<file path="src/rtl/control_sequencer.sv">
// Hardwired control unit for the single-bus CPU: fetch in T0-T2, opcode-dependent execute in T3-T7.
// All datapath strobes are a combinational decode of the registered step plus the opcode in IR.
module control_sequencer (
   input  logic        clk,
   input  logic        clr,
   input  logic [31:0] IR,
   input  logic        CON_FF,
   input  logic        stop,
   output logic        Gra,
   output logic        Grb,
   output logic        Grc,
   output logic        Rin,
   output logic        Rout,
   output logic        BAout,
   output logic        PCout,
   output logic        PCin,
   output logic        Inc_PC,
   output logic        IRin,
   output logic        MARin,
   output logic        MDRin,
   output logic        MDRout,
   output logic        read,
   output logic        write,
   output logic        Yin,
   output logic        Zin,
   output logic        ZLOWout,
   output logic        ZHIout,
   output logic        HIin,
   output logic        LOin,
   output logic        HIout,
   output logic        LOout,
   output logic        Cout,
   output logic        inPortout,
   output logic        outPort_in,
   output logic        CONin,
   output logic [4:0]  ALU_select,
   output logic        run
);

   typedef enum logic [3:0] {
      S_RESET, S_T0, S_T1, S_T2, S_T3, S_T4, S_T5, S_T6, S_T7, S_HALT
   } state_t;

   localparam logic [4:0] OP_LD   = 5'b00000;
   localparam logic [4:0] OP_LDI  = 5'b00001;
   localparam logic [4:0] OP_ST   = 5'b00010;
   localparam logic [4:0] OP_ADDI = 5'b01100;
   localparam logic [4:0] OP_ANDI = 5'b01101;
   localparam logic [4:0] OP_ORI  = 5'b01110;
   localparam logic [4:0] OP_MUL  = 5'b01111;
   localparam logic [4:0] OP_DIV  = 5'b10000;
   localparam logic [4:0] OP_NEG  = 5'b10001;
   localparam logic [4:0] OP_NOT  = 5'b10010;
   localparam logic [4:0] OP_BR   = 5'b10011;
   localparam logic [4:0] OP_JR   = 5'b10100;
   localparam logic [4:0] OP_IN   = 5'b10110;
   localparam logic [4:0] OP_OUT  = 5'b10111;
   localparam logic [4:0] OP_MFHI = 5'b11000;
   localparam logic [4:0] OP_MFLO = 5'b11001;
   localparam logic [4:0] OP_HALT = 5'b11011;
   localparam logic [4:0] ALU_ADD = 5'b00011;
   localparam logic [4:0] ALU_AND = 5'b00101;
   localparam logic [4:0] ALU_OR  = 5'b00110;

   state_t     state_q, state_d;
   logic [4:0] op;
   logic       last;
   logic       ir_unused;

   assign op        = IR[31:27];
   assign ir_unused = ^IR[26:0];

   always_ff @(posedge clk or posedge clr) begin
      if (clr) state_q <= S_RESET;
      else     state_q <= state_d;
   end

   always_comb begin
      Gra = 1'b0; Grb = 1'b0; Grc = 1'b0; Rin = 1'b0; Rout = 1'b0; BAout = 1'b0;
      PCout = 1'b0; PCin = 1'b0; Inc_PC = 1'b0; IRin = 1'b0; MARin = 1'b0;
      MDRin = 1'b0; MDRout = 1'b0; read = 1'b0; write = 1'b0; Yin = 1'b0; Zin = 1'b0;
      ZLOWout = 1'b0; ZHIout = 1'b0; HIin = 1'b0; LOin = 1'b0; HIout = 1'b0;
      LOout = 1'b0; Cout = 1'b0; inPortout = 1'b0; outPort_in = 1'b0; CONin = 1'b0;
      ALU_select = 5'b00000;
      run = 1'b1;
      last = 1'b0;
      case (state_q)
         S_RESET, S_HALT: run = 1'b0;
         S_T0: begin PCout = 1'b1; MARin = 1'b1; Inc_PC = 1'b1; end
         S_T1: begin read = 1'b1; MDRin = 1'b1; end
         S_T2: begin MDRout = 1'b1; IRin = 1'b1; end
         default: begin
            // Execute steps: the opcode selects both the strobes and the final step.
            if (op == OP_LD || op == OP_LDI || op == OP_ST) begin
               case (state_q)
                  S_T3: begin Grb = 1'b1; BAout = 1'b1; Yin = 1'b1; end
                  S_T4: begin Cout = 1'b1; ALU_select = ALU_ADD; Zin = 1'b1; end
                  S_T5: begin
                     ZLOWout = 1'b1;
                     if (op == OP_LDI) begin Gra = 1'b1; Rin = 1'b1; last = 1'b1; end
                     else MARin = 1'b1;
                  end
                  S_T6: begin
                     MDRin = 1'b1;
                     if (op == OP_LD) read = 1'b1;
                     else begin Gra = 1'b1; Rout = 1'b1; end
                  end
                  default: begin
                     last = 1'b1;
                     if (op == OP_LD) begin MDRout = 1'b1; Gra = 1'b1; Rin = 1'b1; end
                     else write = 1'b1;
                  end
               endcase
            end else if ((op >= 5'b00011 && op <= 5'b01011) || op == OP_ADDI ||
                         op == OP_ANDI || op == OP_ORI) begin
               case (state_q)
                  S_T3: begin Grb = 1'b1; Rout = 1'b1; Yin = 1'b1; end
                  S_T4: begin
                     Zin = 1'b1;
                     case (op)
                        OP_ADDI: begin Cout = 1'b1; ALU_select = ALU_ADD; end
                        OP_ANDI: begin Cout = 1'b1; ALU_select = ALU_AND; end
                        OP_ORI:  begin Cout = 1'b1; ALU_select = ALU_OR;  end
                        default: begin Grc = 1'b1; Rout = 1'b1; ALU_select = op; end
                     endcase
                  end
                  default: begin ZLOWout = 1'b1; Gra = 1'b1; Rin = 1'b1; last = 1'b1; end
               endcase
            end else if (op == OP_MUL || op == OP_DIV) begin
               case (state_q)
                  S_T3: begin Gra = 1'b1; Rout = 1'b1; Yin = 1'b1; end
                  S_T4: begin Grb = 1'b1; Rout = 1'b1; Zin = 1'b1; ALU_select = op; end
                  S_T5: begin ZLOWout = 1'b1; LOin = 1'b1; end
                  default: begin ZHIout = 1'b1; HIin = 1'b1; last = 1'b1; end
               endcase
            end else if (op == OP_NEG || op == OP_NOT) begin
               if (state_q == S_T3) begin
                  Grb = 1'b1; Rout = 1'b1; Zin = 1'b1; ALU_select = op;
               end else begin
                  ZLOWout = 1'b1; Gra = 1'b1; Rin = 1'b1; last = 1'b1;
               end
            end else if (op == OP_BR) begin
               case (state_q)
                  S_T3: begin Gra = 1'b1; Rout = 1'b1; CONin = 1'b1; end
                  S_T4: begin PCout = 1'b1; Yin = 1'b1; end
                  S_T5: begin Cout = 1'b1; ALU_select = ALU_ADD; Zin = 1'b1; end
                  default: begin
                     // CON_FF was loaded from CONin in T3; it gates the taken-branch write here.
                     last = 1'b1;
                     if (CON_FF) begin ZLOWout = 1'b1; PCin = 1'b1; end
                  end
               endcase
            end else begin
               last = 1'b1;
               case (op)
                  OP_JR:   begin Gra = 1'b1; Rout = 1'b1; PCin = 1'b1; end
                  OP_IN:   begin inPortout = 1'b1; Gra = 1'b1; Rin = 1'b1; end
                  OP_OUT:  begin Gra = 1'b1; Rout = 1'b1; outPort_in = 1'b1; end
                  OP_MFHI: begin HIout = 1'b1; Gra = 1'b1; Rin = 1'b1; end
                  OP_MFLO: begin LOout = 1'b1; Gra = 1'b1; Rin = 1'b1; end
                  default: ;
               endcase
            end
         end
      endcase
   end

   always_comb begin
      state_d = state_q;
      case (state_q)
         S_RESET: state_d = S_T0;
         S_T0:    state_d = S_T1;
         S_T1:    state_d = S_T2;
         S_T2:    state_d = S_T3;
         S_HALT:  state_d = S_HALT;
         default: begin
            if (last) begin
               state_d = (stop || op == OP_HALT) ? S_HALT : S_T0;
            end else begin
               case (state_q)
                  S_T3:    state_d = S_T4;
                  S_T4:    state_d = S_T5;
                  S_T5:    state_d = S_T6;
                  S_T6:    state_d = S_T7;
                  default: state_d = S_T0;
               endcase
            end
         end
      endcase
   end

endmodule
</file>
<file path="config.mk">
export PLATFORM = asap7
export DESIGN_NAME = control_sequencer
export DESIGN_NICKNAME = d
export VERILOG_FILES = /design/src/rtl/control_sequencer.sv
export SDC_FILE = /design/constraint.sdc
export NUM_CORES = 1
export LEC_CHECK = 0
export BUFFER_PORTS_ARGS = -buffer_cell BUFx3_ASAP7_75t_R
export CAP_MARGIN = 20
export CORE_ASPECT_RATIO = 0.9
export CORE_MARGIN = 1.2
export CORE_UTILIZATION = 40
export CORNER = BC
export CTS_BUF_LIST = BUFx4_ASAP7_75t_R BUFx8_ASAP7_75t_R
export CTS_CLUSTER_DIAMETER = 8
export DETAILED_ROUTE_END_ITERATION = 6
export GPL_TIMING_DRIVEN = 0
export PLACE_DENSITY_LB_ADDON = 0.15
export SETUP_SLACK_MARGIN = 10.0
export SYNTH_ARGS = -nofsm -noshare
export SYNTH_HDL_FRONTEND = slang
export SYNTH_SLANG_ARGS = --single-unit
</file>
<file path="constraint.sdc">
# times in ps, capacitances in fF
create_clock -name clk -period 394 [get_ports clk]
set_input_delay 19.7 -clock clk [delete_from_list [all_inputs] [get_ports clk]]
set_output_delay 19.7 -clock clk [all_outputs]
set_load 2 [all_outputs]
</file>
==> results.ini, run 1 <==
[run_status]
outcome = completed

[clock_network]
cts_buffers = 3
clk_latency_ps = 33
clk_pin_slew_ps = 8
ctsLongestPathBuffers = 2
cts_sinks = 4
htree_levels = 1
cts_tree = built
cts_root_buffer = BUFx4

[layout]
fin_nets = 251
diodes = 0
reg_top3 = state_q (4)
postLayoutCellArea_um2 = 22.6
synthToLayoutAreaGrowth_pct = 31.2
fillers = 225
seqCellArea_um2 = 1.52
regMostFlops = state_q
largest_reg_flops = 4
multi_input_area_um2 = 14.1
drive_gt1_share_pct = 47.9

[yosys]
synthTopCellsByArea = AND3x1 (12%), DFFASRHQNx1 (8.8%), AND2x2 (8.6%)
synth_top_area_share_pct = 11.7
synthArstFlopShare_pct = 100
syn_inst = 165
synth_largest_area_cell = AND3x1
ys_types = 33
yosysWarningCount = 1
ys.flop_type = DFFASRHQNx1
synth_area_per_cell_um2 = 0.105
yosysSeqAreaShare_pct = 8.79
yosysMostFrequentCell = AND3x1
synth-seq-cells = 4
synthTopCellsByCount = AND3x1 (23), AND2x2 (17), AO21x1 (12)
syn-cell-area_um2 = 17.2

[routing]
drt-total-wl_um = 473
ant_nets = 0
wl_m3_um = 219
dr.pass1.iters = 3
routed-wl-m4_um = 47
vias = 1754
drt_iter0_drc = 19
viasPerCell = 6.82
drc = 0
wl_m2_um = 192
avgRoutedWirePerCell_um = 1.84

[setup_path]
r2r_end = state_q[3]
cp.arrival_ps = 247
worstReg2RegStart = state_q[2]
cp-end-kind = primary output
setup.worst_path.class = reg -> out
r2r_slack_ps = 195
cp-start-kind = flop
required_ps = 374
cp_max_fo = 10
r2r_cells = 5

[global_route]
grt_pass1_vias = 1556
grt_pass1_wl_um = 754
overflow = 0
grt_max_degree = 11
grtUsageTotal_pct = 7.02

[floorplanning]
num_io_pins = 69
dieHeight_um = 8.63
dieArea_um2 = 80.4
core-area_um2 = 40.7
initial_core_util_pct = 42.3
rows = 22
die_w_um = 9.32

[sta]
hold_viol = 0
period_share_pct = 67.8
rsz0062_at_grt = false
max_freq_mhz = 3750
worst_pin_slew_ps = 52.0
slew_headroom_pct = 83.7
setup_viol = 0
period_needed_ps = 267
tns_ps = 0
slew_viol_final = 0
fin_skew_ps = 0.436

[power]
p_leak_nw = 15.9
p_total_w = 0.000312
vdd_ir_drop_max_v = 0.00286
powerDensity_nw_per_um2 = 13800

[place]
dp_hpwl_um = 392
dpl_cell_area_um2 = 22.2
finalWeightedCongestion = 0.522
port_buffers = 41

[min_path]
hp-class = in -> async

[job]
drv_cap = 0

==> cell type report <==
class | instances | share of cell area (%)
tie | 4 | 0.773
buffer | 11 | 4.77
inverter | 11 | 2.13
sequential | 4 | 6.70
multi-input combinational | 138 | 62.4
tap | 44 | 5.67
timing repair buffer | 42 | 16.2
clock buffer | 3 | 1.35
==> kinds of logic after synthesis <==
group / synth area share, %
AND/OR/NAND/NOR: 49.4
AO/OA/AOI/OAI: 30.7
buffers and inverters: 9.04
flip-flops: 8.79
XOR/XNOR: 1.86
other: 0.254
==> through the flow <==
step                setup slack (ps)  utilization, %  cells  hold WS (ps)
floorplan                        185               -    168          15.0
global placement                 166            54.6    253          28.0
detailed placement               165            54.6    253          28.2
CTS                              129            55.5    257         0.737
global route                     119            55.5    257          1.70
finish                           127            55.5    257         0.561
==> where the power goes <==
part           internal (W)  switching (W)
clock             0.0000180     0.00000650
sequential        0.0000254     0.00000856
combinational      0.000118       0.000135
total              0.000162       0.000150
==> per-layer routing <==
metal / up-vias / GRT usage, % / part of all wire [%]
M7: - / 0 / 0
M6: 0 / 0 / 0
M5: 0 / 1.35 / 2.7
M4: 19 / 1.92 / 9.9
M3: 130 / 13.5 / 46
M2: 906 / 17.2 / 41
M1: 699 / - / -
==> worst max-delay path, stage by stage, from the launching register on <==
cell and delay [ps]:
DFFASRHQNx1 53, BUFx2 32, AO21x1 27, NAND2x1 21, BUFx2 28, AND3x1 23, BUFx2 14, BUFx3 13
==> repair_timing <==
item	CTS	global route
setup endpoints to repair	0	0
resized for setup	0	0
hold buffers	1	0
endpoints found under the hold margin	4	0
setup buffers	0	0
==> worst max-delay path by stage <==
| stage | start | end | slack, ps | cells past startpoint |
|---|---|---|---|---|
| final | state_q[3] | ZHIout | 127 | 7 |
| after global placement | state_q[3] | ZHIout | 166 | 7 |
| after CTS | state_q[3] | ZHIout | 129 | 7 |
| after floorplan | state_q[3] | ZHIout | 185 | 6 |
| after detailed placement | state_q[3] | ZHIout | 165 | 7 |
| after global routing | state_q[3] | ZHIout | 119 | 7 |
==> cells in the final DEF (no fill, tap or decap), types with 2 or more instances in the layout <==
cell type / n
NAND2x1: 11
BUFx2: 7
OA211x2: 2
OA21x2: 10
BUFx3: 41
AO21x1: 12
OA31x2: 2
INVx1: 11
TIEHIx1: 4
OR2x2: 7
OR4x1: 8
NOR2x1: 7
AND2x2: 17
BUFx4: 3
AND3x1: 23
BUFx4f: 3
OR3x1: 7
AO32x1: 3
BUFx6f: 2
AOI21x1: 4
AO31x2: 2
OA22x2: 2
AND4x1: 9
AOI221x1: 2
DFFASRHQNx1: 4
(Power assumes the default switching activity.)
==> inputs of run 2 (changes only) <==
==> constraint.sdc (replaced) <==
# times in ps, capacitances in fF
create_clock -name clk -period 240 [get_ports clk]
set_input_delay 12 -clock clk [delete_from_list [all_inputs] [get_ports clk]]
set_output_delay 12 -clock clk [all_outputs]
set_load 2 [all_outputs]
==> results.ini, run 2 (synthesis results as in run 1) <==
[global_route]
grt_pass1_vias = 1603  ; +3.0%
grt_max_degree = 11  ; unchanged
grt_pass1_wl_um = 767  ; +1.7%
overflow = 0  ; unchanged
grtUsageTotal_pct = 7.19  ; +0.18 points

[layout]
regMostFlops = state_q
diodes = 0  ; unchanged
synthToLayoutAreaGrowth_pct = 35.3
final_cell_mix = BUFx3 (50), AND3x1 (23), AND2x2 (17)
drive_gt1_share_pct = 51.8  ; +3.9 points
largest_reg_flops = 4  ; unchanged
postLayoutCellArea_um2 = 23.3  ; +3.2%
fin_nets = 258  ; +2.8%
multi_input_area_um2 = 14.2  ; +0.21%
reg_top3 = state_q (4)
final_common_cell = BUFx3
seqCellArea_um2 = 1.52  ; unchanged
fillers = 222  ; -1.3%

[sta]
hold_viol = 0  ; unchanged
slew_headroom_pct = 87.1  ; +3.4 points
tns_ps = 0  ; unchanged
slew_viol_final = 0  ; unchanged
worst_slack_ps = 14.0  ; -113 ps
period_needed_ps = 226
period_share_pct = 94.2
holdWs_ps = 4.39  ; +3.83 ps
rsz0062_at_grt = true
setup_viol = 0  ; unchanged
fin_skew_ps = 0.661  ; +0.225 ps
worst_pin_slew_ps = 41.2  ; -10.8 ps
max_freq_mhz = 4430

[setup_path]
cp-end-kind = primary output
r2r_slack_ps = 47  ; -148 ps
cp_max_fo = 10  ; unchanged
cp-start-kind = flop
cp.arrival_ps = 214  ; -33 ps
setup.worst_path.class = reg -> out
required_ps = 228  ; -146 ps

[floorplanning]
dieHeight_um = 8.63  ; unchanged
core-area_um2 = 40.7  ; unchanged
initial_core_util_pct = 42.3  ; unchanged
rows = 22  ; unchanged
dieArea_um2 = 80.4  ; unchanged
num_io_pins = 69  ; unchanged
die_w_um = 9.32  ; unchanged

[clock_network]
clk_pin_slew_ps = 8  ; about the same
cts_root_buffer = BUFx4
cts_tree = built
clk_latency_ps = 33  ; about the same
cts_buffers = 3  ; unchanged
cts_sinks = 4  ; unchanged
ctsLongestPathBuffers = 2  ; unchanged
htree_levels = 1  ; unchanged

[run_status]
outcome = completed

[routing]
vias = 1757  ; +0.17%
dr.pass1.iters = 3  ; unchanged
avgRoutedWirePerCell_um = 1.83  ; -0.59%
viasPerCell = 6.66  ; -2.5%
ant_nets = 0  ; unchanged
drt_iter0_drc = 37  ; +18
drt-total-wl_um = 483  ; +2.1%
drc = 0  ; unchanged

[place]
dp_hpwl_um = 392  ; unchanged
finalWeightedCongestion = 0.522  ; unchanged
dpl_cell_area_um2 = 22.2  ; unchanged
post-place-ws_ps = 19.1  ; -146 ps
port_buffers = 41  ; unchanged

[job]
drv_cap = 0  ; unchanged

[power]
vdd_ir_drop_max_v = 0.00472  ; +65%
p_leak_nw = 16.7  ; +5.0%
powerDensity_nw_per_um2 = 23300  ; +69%

[min_path]
hp-class = in -> async

==> run 2: repair_timing <==
action                                 CTS  global route
setup endpoints to repair               17             4
setup buffers                            6             0
hold buffers                             2             0
gates resized for setup                  6             2
endpoints found under the hold margin    4             0
pin swaps                                3             0
==> run 2: critical path, cell delays in order, from the launching register on <==
cell	delay [ps]
DFFASRHQNx1	43
BUFx3	24
AO21x1	25
NAND2x1	16
BUFx3	21
AND3x1	22
BUFx2	14
BUFx3	13
==> run 2: where the power goes <==
part | switching (W) | internal, W | leakage (nW) | total (W)
Clock | 0.0000114 | 0.0000296 | 0.228 | 0.0000410
Sequential | 0.00000923 | 0.0000417 | 0.450 | 0.0000509
Combinational | 0.000234 | 0.000217 | 16.0 | 0.000452
==> run 2: routing by layer <==
layer	GRT usage (%)	wire length [µm]	part of all wire, %
M6	0	0	0
M2	17.1	198	41
M4	1.81	43	8.9
M3	14.1	225	47
M7	0	0	0
M5	1.66	14	2.9
==> run 2: cell type report <==
type                       count  area share, %
sequential                     4           6.50
tap                           44           5.50
timing repair buffer          49           18.2
buffer                        11           4.81
tie                            4          0.750
inverter                      11           2.25
clock buffer                   3           1.31
multi-input combinational    138           60.6
==> run 2: path summary, 6_finish.rpt <==
| check | start | end | depth (start not counted) |
|---|---|---|---|
| max in group asynchronous | clr | state_q[0] | 4 |
| worst max-delay path | state_q[3] | ZHIout | 7 |
| min in group clk | stop | state_q[3] | 3 |
| worst max register to register | state_q[1] | state_q[3] | 7 |
| worst min-delay path | clr | state_q[2] | 4 |
| worst min register to register | state_q[2] | state_q[0] | 2 |
==> run 2: stage by stage <==
stage | util (%) | power (W) | cells
final | 57.3 | 0.000543 | 264
after detailed placement | 54.6 | 0.000469 | 253
after global routing | 57.3 | 0.000564 | 264
after floorplan | - | 0.000364 | 168
after global placement | 54.6 | 0.000468 | 253
after CTS | 57.2 | 0.000540 | 264
==> inputs of run 3 (changes only) <==
--- a/config.mk
+++ b/config.mk
@@ -5,7 +5,6 @@
 export SDC_FILE = /design/constraint.sdc
 export NUM_CORES = 1
 export LEC_CHECK = 0
-export BUFFER_PORTS_ARGS = -buffer_cell BUFx3_ASAP7_75t_R
 export CAP_MARGIN = 20
 export CORE_ASPECT_RATIO = 0.9
 export CORE_MARGIN = 1.2
@@ -14,6 +13,7 @@
 export CTS_BUF_LIST = BUFx4_ASAP7_75t_R BUFx8_ASAP7_75t_R
 export CTS_CLUSTER_DIAMETER = 8
 export DETAILED_ROUTE_END_ITERATION = 6
+export DONT_BUFFER_PORTS = 1
 export GPL_TIMING_DRIVEN = 0
 export PLACE_DENSITY_LB_ADDON = 0.15
 export SETUP_SLACK_MARGIN = 10.0
==> results.ini, run 3 (synthesis results as in run 1) <==
[layout]
final_cell_mix = AND3x1 (23), AND2x2 (17), AO21x1 (12)
final_common_cell = AND3x1
synthToLayoutAreaGrowth_pct = 13.4
diodes = 0  ; unchanged
regMostFlops = state_q
largest_reg_flops = 4  ; unchanged
final_util_pct = 48.0  ; -9.3 points
drive_gt1_share_pct = 39.5  ; -12 points
fin_nets = 215  ; -17%
reg_top3 = state_q (4)

[routing]
dr.pass1.iters = 3  ; unchanged
drt_iter0_drc = 18  ; -51%
ant_nets = 0  ; unchanged
wl_m2_um = 185  ; -6.6%
wl_m3_um = 206  ; -8.4%
viasPerCell = 7.36  ; +11%
vias = 1627  ; -7.4%
drc = 0  ; unchanged
drt-total-wl_um = 470  ; -2.7%
avgRoutedWirePerCell_um = 2.13  ; +16%
routed-wl-m4_um = 57  ; +33%

[global_route]
globalRoutem3Util_pct = 13.0  ; -1.2 points
grt_pass1_vias = 1449  ; -9.6%
grtUsageTotal_pct = 6.87  ; -0.33 points
grt_pass1_wl_um = 728  ; -5.1%
overflow = 0  ; unchanged
use_m2_pct = 16.1  ; -0.99 points
grt_use_m4_pct = 2.47  ; +0.66 points
grt_max_degree = 11  ; unchanged
busiest_layer = M2

[floorplanning]
dieArea_um2 = 80.4  ; unchanged
rows = 22  ; unchanged
dieHeight_um = 8.63  ; unchanged
initial_core_util_pct = 42.3  ; unchanged
die_w_um = 9.32  ; unchanged
core-area_um2 = 40.7  ; unchanged
num_io_pins = 69  ; unchanged

[sta]
max_freq_mhz = 4400  ; -0.68%
setup_viol = 0  ; unchanged
slew_headroom_pct = 86.8  ; -0.28 points
tns_ps = 0  ; unchanged
slew_viol_final = 0  ; unchanged
period_needed_ps = 228  ; +1.56 ps
worst_pin_slew_ps = 42.2  ; +0.905 ps
period_share_pct = 94.8  ; +0.65 points
hold_viol = 0  ; unchanged
fin_skew_ps = 0.603  ; -0.0578 ps
rsz0062_at_grt = true

[clock_network]
cts_tree = built
clk_pin_slew_ps = 7  ; about the same
cts_sinks = 4  ; unchanged
cts_root_buffer = BUFx4
ctsLongestPathBuffers = 2  ; unchanged
htree_levels = 1  ; unchanged
cts_buffers = 3  ; unchanged
clk_latency_ps = 33  ; about the same

[power]
powerDensity_nw_per_um2 = 23300  ; +0.26%
vdd_ir_drop_max_v = 0.00450  ; -4.8%
combPwrFrac_pct = 80.0  ; -3.1 points
power.internal_w = 0.000222  ; -23%
swShare_pct = 51.4  ; +4.6 points
p_switching_w = 0.000235  ; -7.7%
p_leak_nw = 12.8  ; -23%
clockPowerShare_pct = 8.6  ; +1.1 points
seq_power_share_pct = 11.4  ; +2.0 points

[job]
drv_cap = 0  ; unchanged

[setup_path]
cp-end-kind = primary output
worst-path-buf-inv = 3  ; -1
worstReg2RegStart = state_q[0]
cp_max_fo = 10  ; unchanged
cp-start-kind = flop
critPathLaunch = state_q[0]
max_stage_delay_ps = 49  ; +5 ps
setup.worst_path.class = reg -> out
path_cells = INVx2 -> AO21x1 -> NAND2x2 -> BUFx3 -> AND3x1 -> BUFx2
cp_top_family = buffers and inverters
cp.arrival_ps = 216  ; +2 ps
required_ps = 228  ; about the same
cp_slowest_cell = DFFASRHQNx1

[place]
dp_hpwl_um = 393  ; +0.28%
finalWeightedCongestion = 0.585  ; +12%
port_buffers = 0  ; -100%

[run_status]
outcome = completed

[min_path]
hp-class = in -> async

==> run 3: changes by cell type in the layout (fill, tap and decap cells not counted) <==
cell     before  now
AND4x1        7    8
AND4x2        2    1
BUFx2         5    8
BUFx3        50    4
INVx1         8    9
INVx2         3    2
NAND2x1      11   10
NAND2x2       0    1
==> run 3: power by group through the flow <==
stage           Clock, W  Combinational, W  Sequential, W
4_1_cts        0.0000394          0.000355      0.0000539
2_1_floorplan          0          0.000310      0.0000537
3_5_place_dp           0          0.000344      0.0000559
3_3_place_gp           0          0.000343      0.0000557
6_report       0.0000393          0.000366      0.0000519
5_1_grt        0.0000407          0.000383      0.0000524
==> run 3: final timing paths <==
| kind | endpoint | slack, ps | cells after the start |
|---|---|---|---|
| max in group asynchronous | state_q[2] | 226 | 4 |
| setup / recovery | ZHIout | 12 | 6 |
| setup reg to reg | state_q[3] | 53 | 5 |
| hold reg to reg | state_q[0] | 62 | 2 |
| hold / removal | state_q[0] | 3 | 4 |
| min in group clk | state_q[3] | 12 | 3 |
==> run 3: per-stage QoR <==
| stage | power, W | hold WS (ps) | cell area, µm² | instances | setup slack (ps) |
|---|---|---|---|---|---|
| after global routing | 0.000476 | 4.20 | 19.6 | 221 | 5.20 |
| after detailed placement | 0.000400 | 9.50 | 18.7 | 212 | 21.7 |
| after global placement | 0.000399 | 9.56 | 18.7 | 212 | 21.8 |
| after CTS | 0.000448 | 2.52 | 19.4 | 220 | 4.48 |
| after floorplan | 0.000364 | 7.26 | 17.4 | 168 | 38.8 |
| final | 0.000457 | 2.84 | 19.6 | 221 | 12.5 |
==> run 3: worst reg2reg max path, delay by kind of cell (launching register included) <==
| family | cells | stage delay (ps) |
|---|---|---|
| flops | 1 | 49 |
| compound gates | 2 | 37 |
| buf+inv | 1 | 30 |
| simple gates | 2 | 57 |
==> run 3: layout make-up <==
type,instances,area (µm²)
clock buffers,3,0.306
fillers,250,21.2
inverters,11,0.510
flip-flops and latches,4,1.52
well taps,44,1.28
tie cells,4,0.175
repair buffers,6,0.467
plain buffers,11,1.11
multi-input cells,138,14.2
==> run 3: routing by layer <==
metal	vias to the layer above	part of all wire (%)
M1	627	-
M2	867	39
M3	114	44
M4	19	12
M5	0	4.5
M6	0	0
M7	-	0
==> run 3: what timing repair did <==
action | in CTS | in global routing
pin swaps | 0 | 1
hold endpoints to repair | 5 | 0
endpoints found under the setup margin | 13 | 7
hold buffers | 4 | 0
setup buffers | 1 | 1
resized for setup | 3 | 3
